==> config.mk <==
export PLATFORM = ihp-sg13g2
export DESIGN_NAME = pipe_stall_ctrl_flat
export DESIGN_NICKNAME = d
export VERILOG_FILES = /design/src/rtl/pipe_stall_ctrl_if.sv /design/src/rtl/pipe_stall_ctrl.sv /design/src/flat_wrapper.sv
export SDC_FILE = /design/constraint.sdc
export NUM_CORES = 1
export LEC_CHECK = 0
export ABC_AREA = 1
export BUFFER_PORTS_ARGS = -buffer_cell sg13g2_buf_2
export CAP_MARGIN = 20
export CELL_PAD_IN_SITES_DETAIL_PLACEMENT = 0
export CELL_PAD_IN_SITES_GLOBAL_PLACEMENT = 2
export CORE_MARGIN = 30
export CORE_UTILIZATION = 18
export CTS_CLUSTER_DIAMETER = 40
export DETAILED_ROUTE_END_ITERATION = 8
export MAX_ROUTING_LAYER = Metal4
export PLACE_DENSITY_LB_ADDON = 0.25
export SLEW_MARGIN = 20
export SYNTH_ARGS = -nofsm -noshare
export SYNTH_HDL_FRONTEND = slang
export SYNTH_SLANG_ARGS = --single-unit
==> constraint.sdc <==
create_clock -name clk -period 1.3 [get_ports clk]
set_clock_uncertainty 0.15 [all_clocks]
set_input_delay 0.195 -clock clk [delete_from_list [all_inputs] [get_ports clk]]
set_output_delay 0.195 -clock clk [all_outputs]
set_load 0.05 [all_outputs]
==> src/rtl/pipe_stall_ctrl_if.sv <==
// Handshake bundle between the pipeline stages/EX unit and pipe_stall_ctrl.
// The controller side uses the slave modport; dbg_state/dbg_cnt expose the multi-cycle FSM.
interface pipe_stall_ctrl_if #(
    parameter int STALL_W  = 6,
    parameter int MC_LEN_W = 4,
    parameter int PERF_W   = 32
);
    logic                if_stall_req;
    logic                id_stall_req;
    logic                ex_mc_start;
    logic [MC_LEN_W-1:0] ex_mc_len;
    logic                ex_branch_flush;
    logic                mem_req;
    logic                mem_ack;
    logic [STALL_W-1:0]  ctrl_stall;
    logic                ctrl_flush;
    logic                ctrl_mc_done;
    logic [PERF_W-1:0]   perf_stall_cnt;
    logic [PERF_W-1:0]   perf_flush_cnt;
    logic [1:0]          dbg_state;
    logic [MC_LEN_W-1:0] dbg_cnt;

    modport master (
        output if_stall_req, id_stall_req, ex_mc_start, ex_mc_len,
               ex_branch_flush, mem_req, mem_ack,
        input  ctrl_stall, ctrl_flush, ctrl_mc_done,
               perf_stall_cnt, perf_flush_cnt, dbg_state, dbg_cnt
    );

    modport slave (
        input  if_stall_req, id_stall_req, ex_mc_start, ex_mc_len,
               ex_branch_flush, mem_req, mem_ack,
        output ctrl_stall, ctrl_flush, ctrl_mc_done,
               perf_stall_cnt, perf_flush_cnt, dbg_state, dbg_cnt
    );
endinterface

==> src/rtl/pipe_stall_ctrl.sv <==
// Central pipeline stall/flush sequencer: multi-cycle EX counter, MEM wait, deferred flush.
// Optional performance counters are built only when PIPE_PERF_CNT_EN is defined.
module pipe_stall_ctrl #(
    parameter int STALL_W  = 6,
    parameter int MC_LEN_W = 4,
    parameter int PERF_W   = 32
) (
    input logic              clk,
    input logic              rst,
    pipe_stall_ctrl_if.slave bus
);

    typedef enum logic [1:0] {
        IDLE = 2'd0,
        BUSY = 2'd1,
        DONE = 2'd2
    } mc_state_e;

    mc_state_e           state;
    logic [MC_LEN_W-1:0] cnt;
    logic                flush_pend;

    logic                mem_wait;
    logic                mc_start_ok;
    logic                mc_stall;
    logic                mc_done_c;
    logic                flush_c;
    logic [STALL_W-1:0]  stall_c;

    assign mem_wait    = bus.mem_req & ~bus.mem_ack;
    assign mc_start_ok = (state == IDLE) && bus.ex_mc_start;
    assign mc_stall    = (state == BUSY) || (mc_start_ok && (bus.ex_mc_len != '0));
    assign mc_done_c   = (state == DONE) || (mc_start_ok && (bus.ex_mc_len == '0));
    assign flush_c     = (bus.ex_branch_flush | flush_pend) & ~mem_wait & ~mc_stall;

    always_comb begin
        stall_c = '0;
        if (mem_wait)
            stall_c[4:0] = 5'b11111;
        else if (mc_stall)
            stall_c[3:0] = 4'b1111;
        else if (bus.id_stall_req)
            stall_c[2:0] = 3'b111;
        else if (bus.if_stall_req)
            stall_c[1:0] = 2'b11;
        // A squash wins over load-use and fetch holds in the front stages.
        if (flush_c)
            stall_c[2:0] = 3'b000;
    end

    assign bus.ctrl_stall   = rst ? stall_c : '0;
    assign bus.ctrl_flush   = rst & flush_c;
    assign bus.ctrl_mc_done = rst & mc_done_c;
    assign bus.dbg_state    = state;
    assign bus.dbg_cnt      = cnt;

    always_ff @(posedge clk or negedge rst) begin
        if (!rst) begin
            state      <= IDLE;
            cnt        <= '0;
            flush_pend <= 1'b0;
        end else begin
            // A branch that cannot flush now is blocked by mem_wait or mc_stall.
            if (flush_c)
                flush_pend <= 1'b0;
            else if (bus.ex_branch_flush)
                flush_pend <= 1'b1;

            // The whole FSM freezes while MEM waits on data memory.
            if (!mem_wait) begin
                case (state)
                    IDLE: begin
                        if (bus.ex_mc_start && (bus.ex_mc_len != '0)) begin
                            if (bus.ex_mc_len == MC_LEN_W'(1)) begin
                                state <= DONE;
                            end else begin
                                state <= BUSY;
                                cnt   <= bus.ex_mc_len - MC_LEN_W'(1);
                            end
                        end
                    end
                    BUSY: begin
                        if (cnt == MC_LEN_W'(1)) begin
                            state <= DONE;
                            cnt   <= '0;
                        end else begin
                            cnt <= cnt - MC_LEN_W'(1);
                        end
                    end
                    DONE:    state <= IDLE;
                    default: state <= IDLE;
                endcase
            end
        end
    end

`ifdef PIPE_PERF_CNT_EN
    logic [PERF_W-1:0] stall_cnt_q;
    logic [PERF_W-1:0] flush_cnt_q;

    always_ff @(posedge clk or negedge rst) begin
        if (!rst) begin
            stall_cnt_q <= '0;
            flush_cnt_q <= '0;
        end else begin
            if (stall_c != '0)
                stall_cnt_q <= stall_cnt_q + PERF_W'(1);
            if (flush_c)
                flush_cnt_q <= flush_cnt_q + PERF_W'(1);
        end
    end

    assign bus.perf_stall_cnt = stall_cnt_q;
    assign bus.perf_flush_cnt = flush_cnt_q;
`else
    assign bus.perf_stall_cnt = {PERF_W{1'b0}};
    assign bus.perf_flush_cnt = {PERF_W{1'b0}};
`endif

endmodule

==> src/flat_wrapper.sv <==
// flat-port wrapper written by rule: the top's interface ports become plain ports
module pipe_stall_ctrl_flat 
#(
    parameter int STALL_W  = 6,
    parameter int MC_LEN_W = 4,
    parameter int PERF_W   = 32
)
  (clk, rst, bus_if_stall_req, bus_id_stall_req, bus_ex_mc_start, bus_ex_mc_len, bus_ex_branch_flush, bus_mem_req, bus_mem_ack, bus_ctrl_stall, bus_ctrl_flush, bus_ctrl_mc_done, bus_perf_stall_cnt, bus_perf_flush_cnt, bus_dbg_state, bus_dbg_cnt);
  pipe_stall_ctrl_if #(.STALL_W(STALL_W), .MC_LEN_W(MC_LEN_W), .PERF_W(PERF_W)) bus_i ();
  input logic clk;
  input logic rst;
  input wire logic [$bits(bus_i.if_stall_req)-1:0] bus_if_stall_req;
  input wire logic [$bits(bus_i.id_stall_req)-1:0] bus_id_stall_req;
  input wire logic [$bits(bus_i.ex_mc_start)-1:0] bus_ex_mc_start;
  input wire logic [$bits(bus_i.ex_mc_len)-1:0] bus_ex_mc_len;
  input wire logic [$bits(bus_i.ex_branch_flush)-1:0] bus_ex_branch_flush;
  input wire logic [$bits(bus_i.mem_req)-1:0] bus_mem_req;
  input wire logic [$bits(bus_i.mem_ack)-1:0] bus_mem_ack;
  output wire logic [$bits(bus_i.ctrl_stall)-1:0] bus_ctrl_stall;
  output wire logic [$bits(bus_i.ctrl_flush)-1:0] bus_ctrl_flush;
  output wire logic [$bits(bus_i.ctrl_mc_done)-1:0] bus_ctrl_mc_done;
  output wire logic [$bits(bus_i.perf_stall_cnt)-1:0] bus_perf_stall_cnt;
  output wire logic [$bits(bus_i.perf_flush_cnt)-1:0] bus_perf_flush_cnt;
  output wire logic [$bits(bus_i.dbg_state)-1:0] bus_dbg_state;
  output wire logic [$bits(bus_i.dbg_cnt)-1:0] bus_dbg_cnt;
  assign bus_i.if_stall_req = bus_if_stall_req;
  assign bus_i.id_stall_req = bus_id_stall_req;
  assign bus_i.ex_mc_start = bus_ex_mc_start;
  assign bus_i.ex_mc_len = bus_ex_mc_len;
  assign bus_i.ex_branch_flush = bus_ex_branch_flush;
  assign bus_i.mem_req = bus_mem_req;
  assign bus_i.mem_ack = bus_mem_ack;
  assign bus_ctrl_stall = bus_i.ctrl_stall;
  assign bus_ctrl_flush = bus_i.ctrl_flush;
  assign bus_ctrl_mc_done = bus_i.ctrl_mc_done;
  assign bus_perf_stall_cnt = bus_i.perf_stall_cnt;
  assign bus_perf_flush_cnt = bus_i.perf_flush_cnt;
  assign bus_dbg_state = bus_i.dbg_state;
  assign bus_dbg_cnt = bus_i.dbg_cnt;
  pipe_stall_ctrl #(.STALL_W(STALL_W), .MC_LEN_W(MC_LEN_W), .PERF_W(PERF_W)) u_core (.clk(clk), .rst(rst), .bus(bus_i));
endmodule
==> out/results.tsv, run 1 <==
stage	metric	value	unit
place	port_buffers	24	
routing	wl_metal2	2850	um
place	place_hpwl	4890	um
sta	finalSetupViolCount	0	
cts	cts_tree	built	
sta	slew_violations	0	
logic_synthesis	yosysWarnings	1	
logic_synthesis	ys.flop_type	dfrbpq_1	
routing	drt_iter0_markers	18	
power	p_leak	403	nW
critical_path	crit_path_end	bus_ctrl_stall[1]	
cells_and_area	final_nets	208	
logic_synthesis	ys_seq_area_share	22.1	%
global_routing	grtUsageTotal	4.16	%
sta	worstMarginPinSlew	0.195	ns
logic_synthesis	netlist_area	1550	sq um
critical_path	startpoint	u_core.bus.dbg_state[1]	
die	io_pins	90	
logic_synthesis	postSynthAreaPerCell	9.66	sq um
critical_path	crit_type	reg2out	
cts	h-tree-depth	1	
critical_path	path_cells	inv_2 > nand3_1 > buf_1 > nand2_2 > nor3_2 > nor2_2 > buf_8	
sta	finalCritPeriodShare	95.6	%
place	postPlaceCellArea	1800	sq um
die	die_y	153	um
logic_synthesis	synth_top_cell_area_share	30.8	%
global_routing	grt_pass1_wl	7120	um
critical_path	slowest_delay	0.20	ns
logic_synthesis	synthTopCellsByArea	buf_1 31%, dfrbpq_1 22%, nand2_1 10%	
sta	drv_fanout	0	
routing	dr.pass1.iters	4	
die	num_rows	24	
logic_synthesis	synth_most_common_cell	buf_1	
logic_synthesis	synth.distinct_cells	19	
cts	clockBufferDepth	2	
logic_synthesis	synth_commonest_cells	66 x buf_1, 22 x nand2_1, 14 x nor2_1	
critical_path	reg2reg_depth	7	
place	gp_congestion	0.662	
run	maxCapViolations	0	
global_routing	antenna_found_initial	0	
global_routing	gr-total-overflow	0	
status	status	finished clean	
cts	clock-sinks	7	
routing	antenna_left	0	
cells_and_area	antenna_cells	0	
sta	max_slew_margin	92.2	%
routing	route.metal4.wl	0	um
global_routing	grt_max_degree	8	
cells_and_area	area_growth	28.0	%
power	p_total	0.00175	W
die	dieArea	23400	sq um
critical_path	crit_arrival	0.90	ns
die	taps	0	
sta	hold_violations	0	
routing	finalWirelength	5280	um
die	start_util	18.5	%
routing	routedWlPerCell	27.1	um
cells_and_area	layout-drive-gt1-share	24.6	%
critical_path	r2r-start	u_core.bus.dbg_state[1]	
sta	min_period	1.24	ns
cts	hold_buffers	0	
critical_path	r2r_end	u_core.bus.dbg_cnt[2]	
routing	vias_per_cell	3.74	
die	core	8400	sq um
critical_path	endpoint_kind	output pin	
power	p_per_area	881	nW/um^2
logic_synthesis	synth_top_cell_by_area	buf_1	
sta	max_freq	0.805	GHz
routing	route.detailed.drc	0	
cts	ctsRootBufferMaster	buf_4	
cts	cts_buffers	3	
logic_synthesis	syn_inst	161	
critical_path	crit_path_top_delay_cell	dfrbpq_2	
hold_path	min_path_type	in2reg	
critical_path	crit_fanout	3	
critical_path	worst_setup_path_start_kind	register	
cts	insertion_delay	0.16	ns
die	die_w	153	um
routing	dr_wl_metal3	2440	um
logic_synthesis	synth_seq_cells	7	
critical_path	reg2reg_setup_slack	0.19	ns
cells_and_area	fin_area	1990	sq um
sta	rsz0062_at_grt	true	
global_routing	grt_pass1_vias	853	
power	max-vdd-ir-drop	11.0	mV
routing	vias	729	
hold_path	hold_path_depth	3	
critical_path	worst_ep_required_time	0.95	ns
cts	clk_pin_slew_worst_paths	0.03	ns
layout make-up:
type                       count  area, sq um
fill                         621         6410
inverter                      12         72.6
clock buffer                   3         43.5
timing repair buffer          32          368
tie                           65          472
sequential                     7          347
clock inverter                 1         5.44
multi-input combinational     75          682
worst min-delay path by stage:
stage	from	to	slack [ns]
floorplan	rst	u_core.bus.dbg_cnt[0]	0.14
global placement	u_core.bus.dbg_cnt[3]	u_core.bus.dbg_cnt[3]	0.18
detailed placement	u_core.bus.dbg_cnt[3]	u_core.bus.dbg_cnt[3]	0.19
CTS	bus_ex_branch_flush	u_core.flush_pend	0.16
global route	bus_ex_branch_flush	u_core.flush_pend	0.17
finish	bus_ex_branch_flush	u_core.flush_pend	0.16
cells in the final DEF (no fill, tap or decap), types with 4 or more instances in the layout:
cell type | netlist | routed
a21oi_1 | 4 | 4
buf_1 | 66 | 8
buf_2 | 0 | 17
buf_4 | 0 | 4
buf_8 | 0 | 6
dfrbpq_1 | 7 | 5
inv_1 | 10 | 9
inv_2 | 2 | 4
nand2_1 | 22 | 20
nand2_2 | 3 | 5
nand2b_1 | 4 | 4
nand3_1 | 8 | 8
nor2_1 | 14 | 11
nor2_2 | 4 | 7
tielo | 1 | 65
critical path: cells and delay by family (launching register included):
kind                   cells  cell delay, ns
and+or+nand+nor            4            0.29
buffers and inverters      3            0.25
DFF                        1            0.20
power breakdown:
part           total, W  internal [W]  switching [W]
sequential     0.000520      0.000448      0.0000723
clock          0.000137     0.0000865      0.0000500
combinational   0.00110      0.000343       0.000752
routing by layer:
layer / up-vias / track usage [%] / part of all wire [%]
Metal5: - / - / 0
Metal4: 0 / 0 / 0
Metal3: 0 / 5.07 / 46
Metal2: 296 / 7.14 / 54
Metal1: 433 / - / -
metrics by stage:
step | setup TNS [ns] | hold slack, ns | cells | util, % | setup slack (ns)
6_report | 0 | 0.160 | 195 | 23.7 | 0.0576
5_1_grt | -0.00102 | 0.169 | 195 | 23.7 | -0.00102
4_1_cts | 0 | 0.162 | 192 | 22.6 | 0.0200
3_5_place_dp | 0 | 0.186 | 187 | 21.4 | 0.0227
3_3_place_gp | 0 | 0.178 | 187 | 21.4 | 0.0346
2_1_floorplan | -0.0346 | 0.142 | 225 | - | -0.0346
kinds of logic (layout without fill, tap and decap cells):
| group | after synthesis | after routing | synth area share, % |
|---|---|---|---|
| buf+inv | 78 | 48 | 35.2 |
| simple gates | 64 | 64 | 34.4 |
| compound gates | 7 | 7 | 4.08 |
| flops | 7 | 7 | 22.1 |
| xor+xnor | 4 | 4 | 3.73 |
| other cells | 1 | 65 | 0.467 |
state kept, by name (all words and copies together) (netlist names):
name / cells
u_core.flush_pend: 1
u_core.bus.dbg_cnt: 4
u_core.bus.dbg_state: 2
timing repair:
item,CTS,global route
endpoints found under the hold margin,0,0
setup endpoints to repair,3,5
gates resized for setup,7,8
pin swaps,2,4
cloned,0,0
setup buffers,1,3
Note: power is estimated with default switching activity, not from simulation.
==> inputs of run 2 (changes only) <==
Settings changed: CELL_PAD_IN_SITES_DETAIL_PLACEMENT 0 to not set, CELL_PAD_IN_SITES_GLOBAL_PLACEMENT 2 to not set, CORE_UTILIZATION 18 to 40.
==> run 2 against run 1 <==
Against the previous run:
- clock power shrank 32%
- cell area shrank 4.2%
- cell count is the same
- hold slack gained 0.0067 ns
- non-clock buffer count is the same
- largest power group unchanged
- die area shrank 36%
- register-to-register slack is essentially flat
- largest cell class unchanged
- global-route usage grew 1.7 points
- combinational power shrank 4%
==> out/results.tsv, run 2 (synthesized netlist as in run 1, its figures left out) <==
stage	metric	value	unit	change
hold_path	hold_path_depth	3		unchanged
cells_and_area	layout.area.seq	347	sq um	unchanged
critical_path	crit_type	reg2out		unchanged
status	status	finished clean		unchanged
sta	max_freq	0.807	GHz	was 0.805 GHz
cells_and_area	antenna_cells	0		unchanged
critical_path	reg2reg_depth	7		unchanged
die	num_rows	16		was 24
routing	antenna_left	0		unchanged
cts	cts_tree	built		unchanged
critical_path	endpoint_kind	output pin		unchanged
critical_path	worst_setup_path_start_kind	register		unchanged
sta	drv_fanout	0		unchanged
cells_and_area	final_common_cell	tielo		unchanged
cells_and_area	mostFrequentLayoutCells	65 x tielo, 25 x buf_2, 20 x nand2_1		was 65 x tielo, 20 x nand2_1, 17 x buf_2
routing	vias_per_cell	3.78		was 3.74
routing	dr.pass1.iters	4		unchanged
die	start_util	41.5	%	was 18.5%
cts	clockBufferDepth	2		unchanged
sta	rsz0062_at_grt	true		unchanged
cells_and_area	area_growth	22.6	%	was 28.0%
power	max-vdd-ir-drop	9.24	mV	was 11.0 mV
sta	max_slew_margin	92.6	%	was 92.2%
routing	routedWlPerCell	24.9	um	was 27.1 um
cts	ctsRootBufferMaster	buf_2		was buf_4
cells_and_area	largest_reg_flops	4		unchanged
sta	timing.hold.ws	0.166	ns	was 0.160 ns
cells_and_area	final_nets	208		unchanged
cells_and_area	multi_input_area	679	sq um	was 682 sq um
cts	insertion_delay	0.15	ns	was 0.16 ns
power	p_per_area	880	nW/um^2	was 881 nW/um^2
cells_and_area	n_fill_cell	241		was 621
place	port_buffers	24		unchanged
die	taps	0		unchanged
die	dieArea	15000	sq um	was 23400 sq um
cts	h-tree-depth	1		unchanged
global_routing	grt_pass1_vias	779		was 853
sta	min_period	1.24	ns	about the same
routing	drt_iter0_markers	57		was 18
cts	hold_buffers	0		unchanged
die	die_y	122	um	was 153 um
sta	worstMarginPinSlew	0.184	ns	was 0.195 ns
critical_path	crit_fanout	5		was 3
cells_and_area	layout-drive-gt1-share	24.1	%	was 24.6%
cts	clk_pin_slew_worst_paths	0.05	ns	was 0.03 ns
place	gp_congestion	0.702		was 0.662
sta	layout_setup_ws	0.0612	ns	was 0.0576 ns
place	post-place-ws	0.0450	ns	was 0.0227 ns
sta	finalSetupViolCount	0		unchanged
cts	cts_buffers	3		unchanged
global_routing	grt_pass1_wl	6260	um	was 7120 um
routing	route.detailed.drc	0		unchanged
sta	slew_violations	0		unchanged
power	p_leak	119	nW	was 403 nW
routing	finalWirelength	4860	um	was 5280 um
global_routing	gr-total-overflow	0		unchanged
sta	finalCritPeriodShare	95.3	%	was 95.6%
sta	hold_violations	0		unchanged
global_routing	grt_max_degree	8		unchanged
die	io_pins	90		unchanged
global_routing	grtUsageTotal	5.85	%	was 4.16%
critical_path	crit_arrival	0.89	ns	was 0.90 ns
run	maxCapViolations	0		unchanged
routing	vias	738		was 729
global_routing	antenna_found_initial	0		unchanged
place	place_hpwl	4480	um	was 4890 um
cts	clock-sinks	7		unchanged
die	core	3740	sq um	was 8400 sq um
hold_path	min_path_type	in2reg		unchanged
critical_path	worst_ep_required_time	0.95	ns	about the same
die	die_w	122	um	was 153 um
run 2: cell count changes in the layout (fill, tap and decap cells not counted):
cell,delta
buf_2,+8
buf_4,-4
buf_8,-4
nor2_1,+1
nor2_2,-1
run 2: worst max-delay path: stages (launching register included):
cell      delay, ns
dfrbpq_2       0.21
inv_2          0.04
nand3_1        0.11
nand3_1        0.09
nand2_2        0.07
nor2_2         0.10
buf_8          0.11
run 2: final timing paths:
check                                        start                       to  slack, ns
hold reg to reg              u_core.bus.dbg_cnt[2]    u_core.bus.dbg_cnt[2]       0.19
max in group asynchronous                      rst    u_core.bus.dbg_cnt[3]       0.67
setup / recovery           u_core.bus.dbg_state[1]        bus_ctrl_stall[0]       0.06
setup reg to reg           u_core.bus.dbg_state[1]    u_core.bus.dbg_cnt[3]       0.20
min in group asynchronous                      rst  u_core.bus.dbg_state[1]       0.30
hold / removal                 bus_ex_branch_flush        u_core.flush_pend       0.17
run 2: power breakdown:
part | internal (W) | total [W] | switching [W]
Clock | 0.0000477 | 0.0000935 | 0.0000457
Sequential | 0.000447 | 0.000520 | 0.0000729
Combinational | 0.000325 | 0.00106 | 0.000739
run 2: per-stage QoR:
stage               utilization, %  cells  setup TNS [ns]  cell area (sq um)  power [W]
floorplan                        -    225         -0.0346               2050    0.00135
global placement              48.1    187               0               1800    0.00151
detailed placement            48.1    187               0               1800    0.00152
CTS                           48.9    191               0               1830    0.00162
global route                  50.9    195         -0.0266               1910    0.00180
finish                        50.9    195               0               1910    0.00168
run 2: final cells by class:
| type | count | share of cell area (%) |
|---|---|---|
| multi-input combinational | 75 | 35.6 |
| timing repair buffer | 32 | 16.0 |
| tie | 65 | 24.7 |
| inverter | 12 | 3.81 |
| sequential | 7 | 18.2 |
| clock inverter | 1 | 0.285 |
| clock buffer | 3 | 1.43 |
run 2: timing repair:
action | in CTS | in global routing
endpoints found under the setup margin | 0 | 4
endpoints found under the hold margin | 0 | 0
setup buffers | 0 | 4
resized for setup | 0 | 8
run 2: layer usage:
layer	track usage (%)	share of wire (%)	up-vias	wire (um)
Metal3	7.07	44	9	2160
Metal1	-	-	433	-
Metal5	-	0	-	0
Metal4	0	0.74	0	36
Metal2	10.1	55	296	2670
